<file path="src/rtl/uart_mem_loader.sv">
// ---------------------------------------------------------------------------
// uart_mem_loader
//
// Boot loader that sits between async_receiver and the memory write port.
// It parses a length-prefixed frame arriving as byte strobes, packs the data
// bytes into memory words (first byte lands in the most significant lane) and
// issues one write strobe per completed word. The CPU is held in stall while
// a frame is open; it regains the memory port when cpu_hold drops.
//
// Frame: LEN_HI, LEN_LO (word count N, big-endian), N*WORD_BYTES data bytes,
//        then one checksum byte when LOADER_CHECKSUM_EN is defined.
//
// Optional feature macro: LOADER_CHECKSUM_EN
//   defined   -> trailing XOR checksum byte required, err_code 3 possible
//   undefined -> no checksum state or logic; the last word goes to DONE
//
// Ports:
//   clk        in   system clock (10 MHz nominal)
//   rst        in   synchronous active-high reset
//   start      in   one-cycle pulse, arms the loader (ignored while busy)
//   rx_ready   in   byte strobe from async_receiver
//   rx_data    in   received byte, valid with rx_ready
//   mem_we     out  memory write strobe, one cycle per word
//   mem_addr   out  word address for mem_we
//   mem_wdata  out  word data for mem_we
//   cpu_hold   out  stall request to the CPU
//   busy       out  frame in progress
//   done       out  load finished OK (sticky until start/rst)
//   error      out  load failed (sticky until start/rst)
//   err_code   out  0 none, 1 timeout, 2 length overflow, 3 checksum mismatch
//   word_count out  words written in the current/last frame
// ---------------------------------------------------------------------------
module uart_mem_loader #(
    parameter int ADDR_W      = 8,
    parameter int WORD_BYTES  = 2,
    parameter int TIMEOUT_CYC = 1000000
) (
    input  logic                    clk,
    input  logic                    rst,
    input  logic                    start,
    input  logic                    rx_ready,
    input  logic [7:0]              rx_data,
    output logic                    mem_we,
    output logic [ADDR_W-1:0]       mem_addr,
    output logic [8*WORD_BYTES-1:0] mem_wdata,
    output logic                    cpu_hold,
    output logic                    busy,
    output logic                    done,
    output logic                    error,
    output logic [1:0]              err_code,
    output logic [ADDR_W:0]         word_count
);
    localparam int DATA_W = 8 * WORD_BYTES;
    localparam int LANE_W = $clog2(WORD_BYTES + 1);
    localparam int TMO_W  = $clog2(TIMEOUT_CYC + 1);

    localparam logic [16:0]       MAX_WORDS = 17'd1 << ADDR_W;
    localparam logic [LANE_W-1:0] LANE_ZERO = LANE_W'(0);
    localparam logic [LANE_W-1:0] LANE_ONE  = LANE_W'(1);
    localparam logic [LANE_W-1:0] LANE_LAST = LANE_W'(WORD_BYTES - 1);
    localparam logic [TMO_W-1:0]  TMO_ZERO  = TMO_W'(0);
    localparam logic [TMO_W-1:0]  TMO_ONE   = TMO_W'(1);
    localparam logic [TMO_W-1:0]  TMO_LAST  = TMO_W'(TIMEOUT_CYC - 1);
    localparam logic [ADDR_W:0]   WC_ZERO   = (ADDR_W + 1)'(0);
    localparam logic [ADDR_W:0]   WC_ONE    = (ADDR_W + 1)'(1);
    localparam logic [DATA_W-1:0] WORD_ZERO = DATA_W'(0);

    localparam logic [1:0] ERR_NONE    = 2'd0;
    localparam logic [1:0] ERR_TIMEOUT = 2'd1;
    localparam logic [1:0] ERR_LEN     = 2'd2;
`ifdef LOADER_CHECKSUM_EN
    localparam logic [1:0] ERR_CSUM    = 2'd3;
`endif

    typedef enum logic [2:0] {
        S_IDLE   = 3'd0,
        S_LEN_HI = 3'd1,
        S_LEN_LO = 3'd2,
        S_DATA   = 3'd3,
        S_DONE   = 3'd4,
        S_ERR    = 3'd5
`ifdef LOADER_CHECKSUM_EN
        , S_CSUM = 3'd6
`endif
    } state_e;

    // State entered once the payload is complete (or N == 0).
`ifdef LOADER_CHECKSUM_EN
    localparam state_e S_TAIL = S_CSUM;
`else
    localparam state_e S_TAIL = S_DONE;
`endif

    // A frame is open in every state except the three resting states.
    function automatic logic is_open(input state_e s);
        return !(s inside {S_IDLE, S_DONE, S_ERR});
    endfunction

    state_e             state_q, state_d;
    logic [15:0]        len_q, len_d;
    logic [DATA_W-1:0]  wbuf_q, wbuf_d;
    logic [LANE_W-1:0]  lane_q, lane_d;
    logic [ADDR_W:0]    wc_q, wc_d;
    logic [TMO_W-1:0]   tmo_q, tmo_d;
    logic [1:0]         code_q, code_d;
    logic               we_q, we_d;
    logic [ADDR_W-1:0]  addr_q, addr_d;
    logic [DATA_W-1:0]  wdata_q, wdata_d;
    logic               busy_q, busy_d;
    logic               done_q, done_d;
    logic               error_q, error_d;
`ifdef LOADER_CHECKSUM_EN
    logic [7:0]         csum_q, csum_d;
`endif

    logic [DATA_W-1:0]  word_next_s;
    logic [ADDR_W:0]    wc_inc_s;
    logic [15:0]        len_next_s;
    logic               open_s;
    logic               tmo_hit_s;

    // Next-state and output decode for the frame parser.
    always_comb begin
        state_d     = state_q;
        len_d       = len_q;
        wbuf_d      = wbuf_q;
        lane_d      = lane_q;
        wc_d        = wc_q;
        tmo_d       = tmo_q;
        code_d      = code_q;
        we_d        = 1'b0;
        addr_d      = addr_q;
        wdata_d     = wdata_q;
        // Word as it stands once the current byte is shifted into the low lane.
        word_next_s = (wbuf_q << 4'd8) | DATA_W'(rx_data);
        wc_inc_s    = wc_q + WC_ONE;
        len_next_s  = {len_q[15:8], rx_data};
        open_s      = is_open(state_q);
        tmo_hit_s   = (tmo_q == TMO_LAST);

        // Inter-byte watchdog: restarts on every accepted byte.
        if (open_s && rx_ready) begin
            tmo_d = TMO_ZERO;
        end else if (open_s) begin
            tmo_d = tmo_q + TMO_ONE;
        end else begin
            tmo_d = tmo_q;
        end

`ifdef LOADER_CHECKSUM_EN
        // Running XOR covers the length bytes and all payload bytes.
        if (open_s && rx_ready) begin
            csum_d = csum_q ^ rx_data;
        end else if (!open_s && start) begin
            csum_d = 8'h00;
        end else begin
            csum_d = csum_q;
        end
`endif

        case (state_q)
            S_IDLE, S_DONE, S_ERR: begin
                if (start) begin
                    state_d = S_LEN_HI;
                    wc_d    = WC_ZERO;
                    lane_d  = LANE_ZERO;
                    wbuf_d  = WORD_ZERO;
                    tmo_d   = TMO_ZERO;
                    code_d  = ERR_NONE;
                end else begin
                    state_d = state_q;
                end
            end
            S_LEN_HI: begin
                if (rx_ready) begin
                    len_d   = {rx_data, len_q[7:0]};
                    state_d = S_LEN_LO;
                end else if (tmo_hit_s) begin
                    state_d = S_ERR;
                    code_d  = ERR_TIMEOUT;
                end else begin
                    state_d = state_q;
                end
            end
            S_LEN_LO: begin
                if (rx_ready) begin
                    len_d = len_next_s;
                    if ({1'b0, len_next_s} > MAX_WORDS) begin
                        state_d = S_ERR;
                        code_d  = ERR_LEN;
                    end else if (len_next_s == 16'd0) begin
                        state_d = S_TAIL;
                    end else begin
                        state_d = S_DATA;
                    end
                end else if (tmo_hit_s) begin
                    state_d = S_ERR;
                    code_d  = ERR_TIMEOUT;
                end else begin
                    state_d = state_q;
                end
            end
            S_DATA: begin
                if (rx_ready) begin
                    wbuf_d = word_next_s;
                    if (lane_q == LANE_LAST) begin
                        // Word complete: register the write in the same edge.
                        lane_d  = LANE_ZERO;
                        we_d    = 1'b1;
                        addr_d  = wc_q[ADDR_W-1:0];
                        wdata_d = word_next_s;
                        wc_d    = wc_inc_s;
                        if (17'(wc_inc_s) == {1'b0, len_q}) begin
                            state_d = S_TAIL;
                        end else begin
                            state_d = S_DATA;
                        end
                    end else begin
                        lane_d = lane_q + LANE_ONE;
                    end
                end else if (tmo_hit_s) begin
                    state_d = S_ERR;
                    code_d  = ERR_TIMEOUT;
                end else begin
                    state_d = state_q;
                end
            end
`ifdef LOADER_CHECKSUM_EN
            S_CSUM: begin
                if (rx_ready) begin
                    if (rx_data == csum_q) begin
                        state_d = S_DONE;
                    end else begin
                        state_d = S_ERR;
                        code_d  = ERR_CSUM;
                    end
                end else if (tmo_hit_s) begin
                    state_d = S_ERR;
                    code_d  = ERR_TIMEOUT;
                end else begin
                    state_d = state_q;
                end
            end
`endif
            default: begin
                state_d = S_IDLE;
            end
        endcase

        // Status flags follow the state being entered, so they are registered.
        busy_d  = is_open(state_d);
        done_d  = (state_d == S_DONE);
        error_d = (state_d == S_ERR);
    end

    // State and output registers with synchronous reset.
    always_ff @(posedge clk) begin
        if (rst) begin
            state_q <= S_IDLE;
            len_q   <= 16'h0000;
            wbuf_q  <= WORD_ZERO;
            lane_q  <= LANE_ZERO;
            wc_q    <= WC_ZERO;
            tmo_q   <= TMO_ZERO;
            code_q  <= ERR_NONE;
            we_q    <= 1'b0;
            addr_q  <= ADDR_W'(0);
            wdata_q <= WORD_ZERO;
            busy_q  <= 1'b0;
            done_q  <= 1'b0;
            error_q <= 1'b0;
`ifdef LOADER_CHECKSUM_EN
            csum_q  <= 8'h00;
`endif
        end else begin
            state_q <= state_d;
            len_q   <= len_d;
            wbuf_q  <= wbuf_d;
            lane_q  <= lane_d;
            wc_q    <= wc_d;
            tmo_q   <= tmo_d;
            code_q  <= code_d;
            we_q    <= we_d;
            addr_q  <= addr_d;
            wdata_q <= wdata_d;
            busy_q  <= busy_d;
            done_q  <= done_d;
            error_q <= error_d;
`ifdef LOADER_CHECKSUM_EN
            csum_q  <= csum_d;
`endif
        end
    end

    assign mem_we     = we_q;
    assign mem_addr   = addr_q;
    assign mem_wdata  = wdata_q;
    assign cpu_hold   = busy_q;
    assign busy       = busy_q;
    assign done       = done_q;
    assign error      = error_q;
    assign err_code   = code_q;
    assign word_count = wc_q;

endmodule

</file>
<file path="config.mk">
export PLATFORM = asap7
export DESIGN_NAME = uart_mem_loader
export DESIGN_NICKNAME = d
export VERILOG_FILES = /design/src/rtl/uart_mem_loader.sv
export SDC_FILE = /design/constraint.sdc
export NUM_CORES = 1
export LEC_CHECK = 0
export ABC_AREA = 0
export BUFFER_PORTS_ARGS = -buffer_cell BUFx2_ASAP7_75t_R
export CORE_AREA = 1.5 1.5 12.6 12.8
export CORNER = WC
export DETAILED_ROUTE_END_ITERATION = 7
export DIE_AREA = 0 0 14.1 14.3
export PLACE_DENSITY = 0.75
export SLEW_MARGIN = 20
export SYNTH_ARGS = -nofsm -noshare
export SYNTH_HDL_FRONTEND = slang
export SYNTH_SLANG_ARGS = --single-unit
</file>
<file path="constraint.sdc">
# times in ps, capacitances in fF
create_clock -name clk -period 750 [get_ports clk]
set_clock_uncertainty 20 [all_clocks]
set_input_delay 112.5 -clock clk [delete_from_list [all_inputs] [get_ports clk]]
set_output_delay 112.5 -clock clk [all_outputs]
set_load 1 [all_outputs]
</file>
Yosys cells after proc, flatten, opt, wreduce, memory -nomap -nowiden
Index checks and enable logic that the tools add are counted.
W data, S select, Z words.
{"block": "word_totals", "register_bits": 88, "latchBits": 0, "ram_bits": 0, "rom_bits": 0, "out_inout_bits": 40, "mem_count": 0}
{"block": "op_classes", "add_sub_neg": 3, "n_mul": 0, "n_div": 0, "magnitude_cmp": 1, "n_eq_ne": 15, "shifts": 0, "n_mux": 34, "bitwise": 5, "n_reduce_logical": 19}
{"op": "$mux W20", "count": 4}
{"op": "$pmux W16 S2", "count": 1}
{"op": "$mux W3", "count": 9}
{"op": "$mux W9", "count": 3}
{"op": "$mux W8", "count": 3}
{"op": "$add A20 B1 Y20 const B", "count": 1}
{"op": "$eq A20 B20 Y1 const B", "count": 1}
{"op": "$pmux W9 S2", "count": 1}
{"op": "$eq A9 B16 Y1", "count": 1}
{"op": "$gt A16 B9 Y1 const B", "count": 1}
{"op": "$logic_not A16 Y1", "count": 1}
{"op": "$mux W16", "count": 1}
{"op": "$or A16 B8 Y16", "count": 1}
{"op": "$pmux W8 S2", "count": 1}
{"op": "$mux W2", "count": 7}
{"op": "$eq A3 B3 Y1 const B", "count": 4}
{"op": "$pmux W3 S4", "count": 1}
{"op": "$reduce_and A3 Y1", "count": 4}
{"op": "$add A9 B1 Y9 const B", "count": 1}
{"op": "$reduce_bool A3 Y1", "count": 3}
{"op": "$ne A2 B2 Y1 const B", "count": 4}
{"op": "$reduce_and A4 Y1", "count": 2}
{"op": "$eq A3 B2 Y1 const B", "count": 2}
{"op": "$logic_not A3 Y1", "count": 2}
{"op": "13 further kinds", "count": 18}

Longest topological paths before layout
Gate-level depths: netlist of the first run.
{"block": "depth", "depth_word": 9, "depth_mapped": 10}

Worst setup path before layout of the first run
Ideal clock, no wire load.
{"block": "synth_path", "path_kind": "reg2reg", "from": "reg state_q[2]", "to": "reg tmo_q[19]", "setup_time_ps": 28.1, "t_arrival_ps": 513.9, "slack_ps": 188.0, "path_stages_with_launch": 8, "n_path_buf": 0, "period_less_slack_ps": 562.0, "path_cell_list": "DFFHQNx1 -> INVx2 -> OA21x2 -> OR5x1 -> OR4x1 -> OR4x1 -> XOR2x2 -> AND2x2"}
{"block": "synth_via", "elab_chain_len": 7, "elab_cells_between_ends": 11}
{"element": "start, declared", "line": "99", "text": "state_e state_q, state_d;"}
{"element": "start signal, assigned", "line": "276", "text": "state_q <= state_d;"}
{"element": "$eq A3 B3 Y1 or $logic_not A3 Y1 (tied branches)", "line": "96, 161"}
{"element": "$reduce_bool A3 Y1", "line": "96", "text": "return !(s inside {S_IDLE, S_DONE, S_ERR});"}
{"element": "$logic_not A1 Y1", "line": "96"}
{"element": "$logic_and A1 B1 Y1", "line": "142", "text": "if (open_s && rx_ready) begin"}
{"element": "$mux W20", "line": "142"}
{"element": "$mux W20", "line": "163", "text": "if (start) begin"}
{"element": "$mux W20 (*)", "line": "161", "text": "case (state_q)"}
{"element": "end signal, assigned", "line": "281", "text": "tmo_q <= tmo_d;"}
{"element": "end, declared", "line": "104", "text": "logic [TMO_W-1:0] tmo_q, tmo_d;"}
Every way passes the cells marked *; elsewhere a longest branch is shown, timed or not.
A chain may end at the register's enable or synchronous reset.

Final worst setup path of the first run
{"block": "layout_path", "from": "reg wc_q[0] (netlist: word_count[0])", "to": "reg error_q (netlist: error)"}
{"block": "layout_via", "elab_chain_len": 7}
{"element": "start, declared", "line": "103", "text": "logic [ADDR_W:0] wc_q, wc_d;"}
{"element": "start signal, assigned", "line": "280", "text": "wc_q <= wc_d;"}
{"element": "$add A9 B1 Y9", "line": "136", "text": "wc_inc_s = wc_q + WC_ONE;"}
{"element": "$eq A9 B16 Y1", "line": "213", "text": "if (17'(wc_inc_s) == {1'b0, len_q}) begin"}
{"element": "$mux W3", "line": "213"}
{"element": "$mux W3", "line": "206", "text": "if (lane_q == LANE_LAST) begin"}
{"element": "$mux W3", "line": "204", "text": "if (rx_ready) begin"}
{"element": "$pmux W3 S4", "line": "161"}
{"element": "$eq A3 B3 Y1", "line": "253", "text": "error_d = (state_d == S_ERR);"}
{"element": "end signal, assigned", "line": "288", "text": "error_q <= error_d;"}
{"element": "end, declared", "line": "111", "text": "logic error_q, error_d;"}
No other way between the ends.

==> results.py, run 1 <==
metrics = {
    "placement": {
        "dpl.hpwl_um": 835,
        "routabilityCongestion": 0.530,
        "io_buffers": 51,
        "dp_slack_ps": 150,
        "placed_cells": 611,
    },
    "yosys": {
        "synth.distinct_cells": 30,
        "synthesis.area_um2": 65.5,
        "synthCells": 534,
        "synth_top_area_cell": "DFFHQNx1",
        "synth_top_flop_cell": "DFFHQNx1",
        "synth_area_leaders": "DFFHQNx1, BUFx2, OA211x2",
        "postSynthAreaPerCell_um2": 0.123,
        "ys_ff_latch": 88,
        "syn_nets": 546,
        "yosysTopAreaCellShare_pct": 39.2,
        "yosysMostFrequentCell": "DFFHQNx1",
        "synthTopCellsByCount": "DFFHQNx1, INVx1, BUFx2, NAND2x1, OA21x2",
        "yosysWarnings": 1,
        "ys_seq_area_share_pct": 39.2,
        "ys_async_sr_fraction_pct": 0,
    },
    "floorplanning": {
        "design.die.area_um2": 202,
        "initial_utilization_pct": 53.5,
        "core-area_um2": 123,
        "fp-row-count": 41,
        "io_pins": 52,
        "fp.dieH_um": 14.3,
        "die_x_um": 14.1,
    },
    "global_route": {
        "grtUsageTotal_pct": 7.03,
        "grt_pass1_vias": 3957,
        "grt_max_degree": 48,
        "overflow": 0,
        "grt_pass1_wl_um": 1870,
    },
    "worst_hold_path": {
        "min_to": "wbuf_q[1]",
        "min_path_type": "in -> reg",
        "min_path_cells": 2,
        "hold_start": "rst",
    },
    "sta": {
        "finalWorstSetupSlack_ps": 138,
        "max_freq_mhz": 1630,
        "fin_crit_ps": 612,
        "finalCritPeriodShare_pct": 81.6,
        "rsz0062_at_grt": "false",
        "worstMarginPinSlew_ps": 227,
        "hold_viol": 0,
        "setup_viol": 0,
        "maxSlewViolCount": 0,
        "relSlewSlack_pct": 29.1,
        "fin_tns_setup_ps": 0,
    },
    "setup_path": {
        "reg2reg_slack_ps": 138,
        "crit_family": "simple AND/OR/NAND/NOR gates",
        "crit_chain": "OR4x1, OR3x1, XNOR2x1, OR5x1, OR3x1, NAND2x1, AND3x2",
        "r2r.worst_path.cells": 7,
        "r2r-end": "error",
        "endpoint_kind": "flop",
        "slowest_stage": "DFFHQNx1",
        "crit_required_ps": 804,
        "start_kind": "flop",
        "crit_buf_inv": 0,
        "critPathKind": "reg -> reg",
        "r2r-start": "word_count[0]",
        "cp.arrival_ps": 666,
        "path_depth": 7,
        "slowest_delay_ps": 130,
        "cpMostUsedCell": "OR3x1",
        "critPathMaxFanout": 9,
    },
    "final_layout": {
        "fin_util_pct": 57.1,
        "fin_nets": 552,
        "syn2layout_area_growth_pct": 6.76,
        "fin_cells": 627,
        "drive_gt1_share_pct": 33.4,
        "diodes": 0,
    },
    "detailed_routing": {
        "drt_iter0_drc": 103,
        "drtPass1Iterations": 3,
        "vias_per_cell": 6.86,
        "wl_per_cell_um": 1.83,
        "postRouteAntennaNets": 0,
        "via_count": 4304,
        "drt_wl_total_um": 1150,
        "drc": 0,
    },
    "cts": {
        "cts_tree": "built",
        "cts.repair.resized": 0,
        "post-cts-setup-buffers": 0,
        "clock_path_buffers": 2,
        "cts.sinks": 88,
        "cts-root-buf": "BUFx4",
        "numCtsBuffers": 9,
        "ctsHoldBuffers": 0,
        "clock_latency_ps": 97,
        "cts.clk_slew.worst_paths_ps": 43,
        "cts_max_level": 3,
    },
    "pwr": {
        "p_per_area_nw_per_um2": 3290,
        "power.leakage_nw": 951,
        "power_uw": 230,
        "ir_drop_mv": 2.39,
    },
    "status": {
        "status": "finished, final reports clean",
    },
    "flow_run": {
        "maxCapViolations": 0,
    },
}
-- layer usage --
| layer | up-vias | wire length (µm) | global-route usage (%) |
|---|---|---|---|
| M3 | 189 | 548 | 13.0 |
| M4 | 43 | 88 | 2.57 |
| M5 | 0 | 32 | 2.29 |
| M2 | 2309 | 478 | 16.6 |
| M6 | 0 | 0 | 0 |
| M1 | 1763 | - | - |
| M7 | - | 0 | 0 |
-- stage by stage --
stage	hold WS (ps)	cell area [µm²]
after floorplan	64.9	65.5
after global placement	66.6	67.3
after detailed placement	67.3	67.3
after CTS	32.1	70.0
after global routing	29.8	70.0
final	34.8	70.0
-- layout by cell type, fill, tap and decap left out, types with 4 or more instances in the layout --
cell type  count
OAI21x1       11
AOI21x1       10
INVx1         67
OA211x2       32
AOI211x1       4
AND3x1        30
XOR2x2         5
OA21x2        35
NAND2x1       39
OR2x2          9
BUFx2         55
OR4x1         12
AND2x2        15
XNOR2x2       11
AND4x1         5
AO21x1        24
DFFHQNx1      88
OR5x1          6
NOR2x1        28
BUFx4          9
OR3x1         34
-- registers in the layout (all words and copies together), names as in the netlist, 2 cells and up --
name,cells
tmo_q,20
len_q,16
mem_wdata,16
word_count,9
mem_addr,8
wbuf_q,8
state_q,3
err_code,2
lane_q,2
-- layout make-up --
class / count / area, µm²
flip-flops and latches: 88 / 25.7
multi-input cells: 317 / 32.2
fillers: 671 / 52.6
clock buffers: 13 / 2.20
clock inverters: 3 / 0.467
repair buffers: 55 / 4.01
well taps: 82 / 2.39
inverters: 69 / 3.05
-- how the worst max path moves through the flow --
stage	slack, ps	to	startpoint
after floorplan	188	tmo_q[19]	state_q[2]
after global placement	158	error	word_count[0]
after CTS	142	error	word_count[0]
after detailed placement	150	error	word_count[0]
after global routing	125	error	word_count[0]
final	138	error	word_count[0]
-- report_power, final --
group | switching [mW] | internal, mW
clock network | 0.0382 | 0.0482
registers | 0.00238 | 0.112
logic | 0.0154 | 0.0124
-- logic make-up after synthesis --
family | count (synthesis) | synth area share, %
XOR/XNOR | 18 | 4.45
flip-flops | 88 | 39.2
buffers and inverters | 129 | 11.7
AND/OR/NAND/NOR | 181 | 25.1
AO/OA/AOI/OAI | 118 | 19.6
Note: power is estimated with default switching activity, not from simulation.
==> run 2, diff against run 1 <==
ABC_AREA = 1   (was 0)
CORE_AREA = 1.5 1.5 12.7 12.9   (was 1.5 1.5 12.6 12.8)
DIE_AREA = 0 0 14.2 14.4   (was 0 0 14.1 14.3)
PLACE_DENSITY = 0.77   (was 0.75)
clock period = 514 ps   (was 750 ps; I/O delays follow)
==> run 2 against run 1 <==
Effect of this change:
- routed wire length grew 1.3%
- critical path type unchanged
- largest power group unchanged
- maximum frequency grew 17%
- die area grew 1.4%
- area after synthesis grew 0.29%
- sequential share of layout area shrank 2.3 points
- utilization grew 3.1 points
- design area grew 6.5%
- clock power grew 18%
- worst setup slack lost 150 ps
- the run now ends with negative setup slack unresolved
- sequential cell count is the same
- first-iteration DRC count shrank 29%
- via count grew 6.4%
==> results.py, run 2 <==
metrics = {
    "status": {
        "status": "finished, violations left",
        "violations": "negative setup slack",
    },
    "sta": {
        "maxSlewViolCount": 0,
        "relSlewSlack_pct": 58.4,
        "max_freq_mhz": 1920,
        "finalCritPeriodShare_pct": 101,
        "rsz0062_at_grt": "true",
        "worstMarginPinSlew_ps": 133,
        "fin_crit_ps": 521,
        "hold_viol": 0,
        "setup_viol": 2,
        "finalWorstSetupSlack_ps": -6.74,
    },
    "cts": {
        "cts-root-buf": "BUFx4",
        "cts_max_level": 3,
        "cts.clk_slew.worst_paths_ps": 43,
        "numCtsBuffers": 9,
        "clock_path_buffers": 2,
        "cts.sinks": 88,
        "cts_tree": "built",
        "clock_latency_ps": 96,
    },
    "yosys": {
        "synth_area_leaders": "DFFHQNx1, OA21x2, INVx1",
        "synthCells": 548,
        "yosysWarnings": 1,
        "ys_seq_area_share_pct": 39.1,
        "yosysTopAreaCellShare_pct": 39.1,
        "synth.distinct_cells": 31,
        "synthTopCellsByCount": "INVx1, DFFHQNx1, OA21x2, AO21x1, BUFx2",
        "synth_top_area_cell": "DFFHQNx1",
        "synth_top_flop_cell": "DFFHQNx1",
        "postSynthAreaPerCell_um2": 0.120,
        "ys_ff_latch": 88,
        "ys_async_sr_fraction_pct": 0,
        "yosysMostFrequentCell": "INVx1",
        "synthesis.area_um2": 65.7,
        "syn_nets": 560,
    },
    "floorplanning": {
        "fp-row-count": 41,
        "core-area_um2": 124,
        "fp.dieH_um": 14.4,
        "io_pins": 52,
        "die_x_um": 14.2,
        "design.die.area_um2": 204,
        "initial_utilization_pct": 53.1,
    },
    "detailed_routing": {
        "drtPass1Iterations": 2,
        "drt_iter0_drc": 73,
        "wl_m2_um": 455,
        "via_count": 4578,
        "vias_per_cell": 6.51,
        "wl_m4_um": 72,
        "drc": 0,
        "wl_m3_um": 583,
        "wl_per_cell_um": 1.65,
        "drt_wl_total_um": 1160,
        "postRouteAntennaNets": 0,
    },
    "final_layout": {
        "fin_nets": 628,
        "largest_reg_flops": 20,
        "final_cell_mix": "INVx1, DFFHQNx1, BUFx2",
        "largest-register": "tmo_q",
        "mostFrequentLayoutCell": "INVx1",
        "fin_util_pct": 60.2,
        "drive_gt1_share_pct": 41.1,
        "syn2layout_area_growth_pct": 13.4,
        "diodes": 0,
        "fin_cells": 703,
    },
    "placement": {
        "placed_cells": 674,
        "routabilityCongestion": 0.532,
        "dpl.hpwl_um": 876,
        "io_buffers": 51,
    },
    "pwr": {
        "p_per_area_nw_per_um2": 4280,
        "power.leakage_nw": 1050,
        "ir_drop_mv": 3.60,
    },
    "global_route": {
        "grt_pass1_vias": 4252,
        "grtUsageTotal_pct": 7.05,
        "grt_pass1_wl_um": 1900,
        "overflow": 0,
        "grt_max_degree": 25,
    },
    "setup_path": {
        "start_kind": "flop",
        "cp.arrival_ps": 573,
        "crit_chain": "NOR3x1, BUFx6f, AOI21x1, NOR2x1, OAI21x1, NOR2x1, NAND2x1, OAI21x1, AOI21x1, BUFx2, OAI21x1, AOI22x1",
        "critPathMaxFanout": 4,
        "crit_required_ps": 567,
        "crit_buf_inv": 2,
        "cpMostUsedCell": "OAI21x1",
        "critPathKind": "reg -> reg",
        "slowest_stage": "DFFHQNx1",
        "crit_family": "compound AO/OA/AOI/OAI gates",
        "slowest_delay_ps": 116,
        "endpoint_kind": "flop",
    },
    "worst_hold_path": {
        "min_path_type": "in -> reg",
    },
    "flow_run": {
        "maxCapViolations": 0,
    },
}
-- run 2: cell types whose count changed after synthesis, moves of 7 or more --
cell,before,now
OA211x2,32,19
AND2x2,15,23
OA21x2,35,72
OR3x1,34,2
AO21x1,24,35
XNOR2x2,11,1
INVx1,68,102
OR2x2,9,1
OAI21x1,11,18
INVx2,1,10
BUFx2,55,34
OR4x1,12,1
-- run 2: area by class of cell --
type	count	area, µm²
fillers	623	49.2
well taps	82	2.39
clock inverters	5	0.642
flip-flops and latches	88	25.7
inverters	112	5.07
repair buffers	93	7.04
clock buffers	11	1.43
multi-input cells	312	32.3
-- run 2: where the power goes --
group | internal, mW | leakage (nW) | total (mW) | switching, mW
clock network | 0.0456 | 32.5 | 0.102 | 0.0564
logic | 0.0203 | 796 | 0.0470 | 0.0260
registers | 0.167 | 225 | 0.170 | 0.00291
total | 0.233 | 1050 | 0.319 | 0.0852
-- run 2: routing by layer --
layer | part of all wire (%) | GRT usage (%)
M7 | 0 | 0
M6 | 0 | 0
M5 | 4.4 | 3.14
M4 | 6.2 | 1.61
M3 | 50 | 14.5
M2 | 39 | 15.1
-- run 2: what timing repair did --
action	CTS	global route
endpoints found under the setup margin	4	8
hold buffers	2	5
resized for setup	3	1
pin swaps	3	5
setup buffers	3	3
endpoints found under the hold margin	2	6
-- run 2: cell families (layout without fill, tap and decap cells) --
logic type                Yosys count  after routing  synth area share (%)
buffers and inverters             148            221                  11.8
xor gates and xnor gates            8              8                  1.95
DFF                                88             88                  39.1
AOI/OAI and AO/OA                 158            158                  24.9
and+or+nand+nor                   146            146                  22.3
-- run 2: final timing paths --
kind                 startpoint       end  slack (ps)  cells past startpoint
hold / removal       rx_data[1]  len_q[1]           7                      2
hold reg to reg        len_q[4]  len_q[4]          65                      1
setup / recovery  word_count[2]      busy          -7                     12
setup reg to reg  word_count[2]      busy          -7                     12
-- run 2: stage by stage --
stage	total power, mW	hold WS, ps	setup slack, ps	TNS (ps)	area [µm²]
2_1_floorplan	0.217	48.4	2.32	0	65.7
3_3_place_gp	0.222	66.6	-5.39	-8.67	71.4
3_5_place_dp	0.223	67.4	-10.4	-24.0	71.4
4_1_cts	0.320	1.23	-7.07	-17.2	73.9
5_1_grt	0.328	0.750	-23.4	-107	74.5
6_report	0.319	7.04	-6.74	-13.0	74.5
==> run 3, diff against run 2 <==
CORE_AREA = 1 1 12.2 12.4   (was 1.5 1.5 12.7 12.9)
DIE_AREA = 0 0 13.2 13.4   (was 0 0 14.2 14.4)
==> run 3 against run 2 <==
Effect of this change:
- largest power group unchanged
- routed wire length shrank 1.7%
- critical path type unchanged
- combinational power increased by 2%
- worst hold slack improved by 18 ps
- cell count rose by 0.43%
- sequential share of layout area fell by 0.35 points
- highest routed layer unchanged
- the run still ends with negative setup slack unresolved
- worst setup slack worse by 3.2 ps
- register-to-register slack worse by 3 ps
- design area rose by 1.0%
- utilization rose by 0.91 points
- clock-buffer cell count rose by 1
==> results.py, run 3 (same netlist as run 2, synthesis figures left out) <==
metrics = {
    "status": {
        "violations": "negative setup slack",
        "status": "finished, violations left",
    },
    "setup_path": {
        "crit_chain": "BUFx3, XOR2x2, XOR2x2, NOR2x1, NAND2x1, NOR3x1, NAND2x1, OAI21x1, AOI21x1, BUFx2, OAI21x1, AOI22x1",
        "endpoint_kind": "flop",
        "slowest_stage": "DFFHQNx1",
        "crit_path_start": "word_count[1]",
        "r2r-start": "word_count[1]",
        "crit_required_ps": 569,
        "start_kind": "flop",
        "cp.arrival_ps": 579,
        "critPathMaxFanout": 3,
        "critPathKind": "reg -> reg",
        "slowest_delay_ps": 112,
    },
    "flow_run": {
        "maxCapViolations": 0,
    },
    "placement": {
        "dpl.hpwl_um": 863,
        "dp_slack_ps": -12.3,
        "place_area_um2": 71.7,
        "io_buffers": 51,
        "routabilityCongestion": 0.549,
    },
    "detailed_routing": {
        "drt_iter0_drc": 91,
        "wl_m3_um": 585,
        "wl_m2_um": 445,
        "postRouteAntennaNets": 0,
        "drc": 0,
        "drtPass1Iterations": 4,
        "wl_m4_um": 67,
        "drt_wl_total_um": 1140,
        "via_count": 4506,
        "vias_per_cell": 6.38,
        "wl_per_cell_um": 1.62,
    },
    "sta": {
        "finalWorstSetupSlack_ps": -9.91,
        "rsz0062_at_grt": "true",
        "finalCritPeriodShare_pct": 102,
        "maxSlewViolCount": 0,
        "fin_crit_ps": 524,
        "setup_viol": 4,
        "hold_viol": 0,
        "relSlewSlack_pct": 52.9,
        "max_freq_mhz": 1910,
        "worstMarginPinSlew_ps": 151,
    },
    "final_layout": {
        "largest-register": "tmo_q",
        "largest_reg_flops": 20,
        "stdcell_area_um2": 75.3,
        "final_cell_mix": "INVx1, DFFHQNx1, BUFx2",
        "fin_util_pct": 61.1,
        "syn2layout_area_growth_pct": 14.6,
        "drive_gt1_share_pct": 41.3,
        "fin_nets": 631,
        "diodes": 0,
        "mostFrequentLayoutCell": "INVx1",
    },
    "cts": {
        "numCtsBuffers": 9,
        "cts_tree": "built",
        "cts-root-buf": "BUFx4",
        "clock_latency_ps": 97,
        "cts.sinks": 88,
        "cts_max_level": 3,
        "clock_path_buffers": 2,
        "cts.clk_slew.worst_paths_ps": 44,
    },
    "global_route": {
        "grtUsageTotal_pct": 8.24,
        "grt_pass1_vias": 4384,
        "grt_pass1_wl_um": 1930,
        "grt_max_degree": 26,
        "overflow": 0,
    },
    "floorplanning": {
        "io_pins": 52,
        "design.die.area_um2": 177,
        "die_x_um": 13.2,
        "fp.dieH_um": 13.4,
        "fp-row-count": 41,
        "core-area_um2": 123,
        "initial_utilization_pct": 53.4,
    },
    "pwr": {
        "power_uw": 344,
        "ir_drop_mv": 2.69,
        "power.leakage_nw": 1070,
        "p_per_area_nw_per_um2": 4570,
    },
    "worst_hold_path": {
        "hold_start": "rst",
        "min_path_type": "in -> reg",
    },
}
-- run 3: path summary, 6_finish.rpt --
kind | cells past startpoint | slack, ps | to
setup reg to reg | 12 | -10 | busy
setup / recovery | 12 | -10 | busy
hold / removal | 4 | 25 | err_code[1]
hold reg to reg | 1 | 63 | len_q[4]
-- run 3: stage by stage --
stage	instances	hold WS [ps]	setup TNS [ps]
2_1_floorplan	548	48.4	0
3_5_place_dp	678	64.0	-41.2
4_1_cts	699	0.691	-30.1
5_1_grt	706	20.9	-156
3_3_place_gp	678	64.7	-11.9
6_report	706	25.0	-27.5
-- run 3: what timing repair did --
action | in CTS | in global routing
gates cloned | 0 | 0
hold buffers | 3 | 7
endpoints found under the setup margin | 5 | 7
gates resized for setup | 3 | 1
pin swaps | 5 | 5
setup buffers | 2 | 0
hold endpoints to repair | 3 | 10
-- run 3: critical path: cells and delay by family (launching register included) --
kind	cells	cell delay, ps
compound gates	4	96
xor+xnor	2	95
buf+inv	2	82
flops	1	112
simple gates	4	94
-- run 3: area by class of cell --
class / instances / area, µm²
clock buffer: 12 / 2.00
clock inverter: 4 / 0.656
fill: 651 / 47.9
inverter: 112 / 5.06
multi-input combinational: 312 / 32.3
sequential: 88 / 25.7
tap: 82 / 2.39
timing repair buffer: 96 / 7.22
-- run 3: routing by layer --
metal	track usage, %	up-vias	share of wire [%]
M2	17.6	2407	39
M5	3.09	0	3.9
M3	17.3	178	51
M6	0	0	0
M4	2.14	43	5.9
M7	0	-	0
M1	-	1878	-
-- run 3: power by group --
group / leakage, nW / switching [mW] / internal [mW] / total (mW)
Combinational: 794 / 0.0262 / 0.0210 / 0.0480
Sequential: 225 / 0.00286 / 0.167 / 0.170
Clock: 46.6 / 0.0600 / 0.0662 / 0.126
Total: 1070 / 0.0890 / 0.254 / 0.344
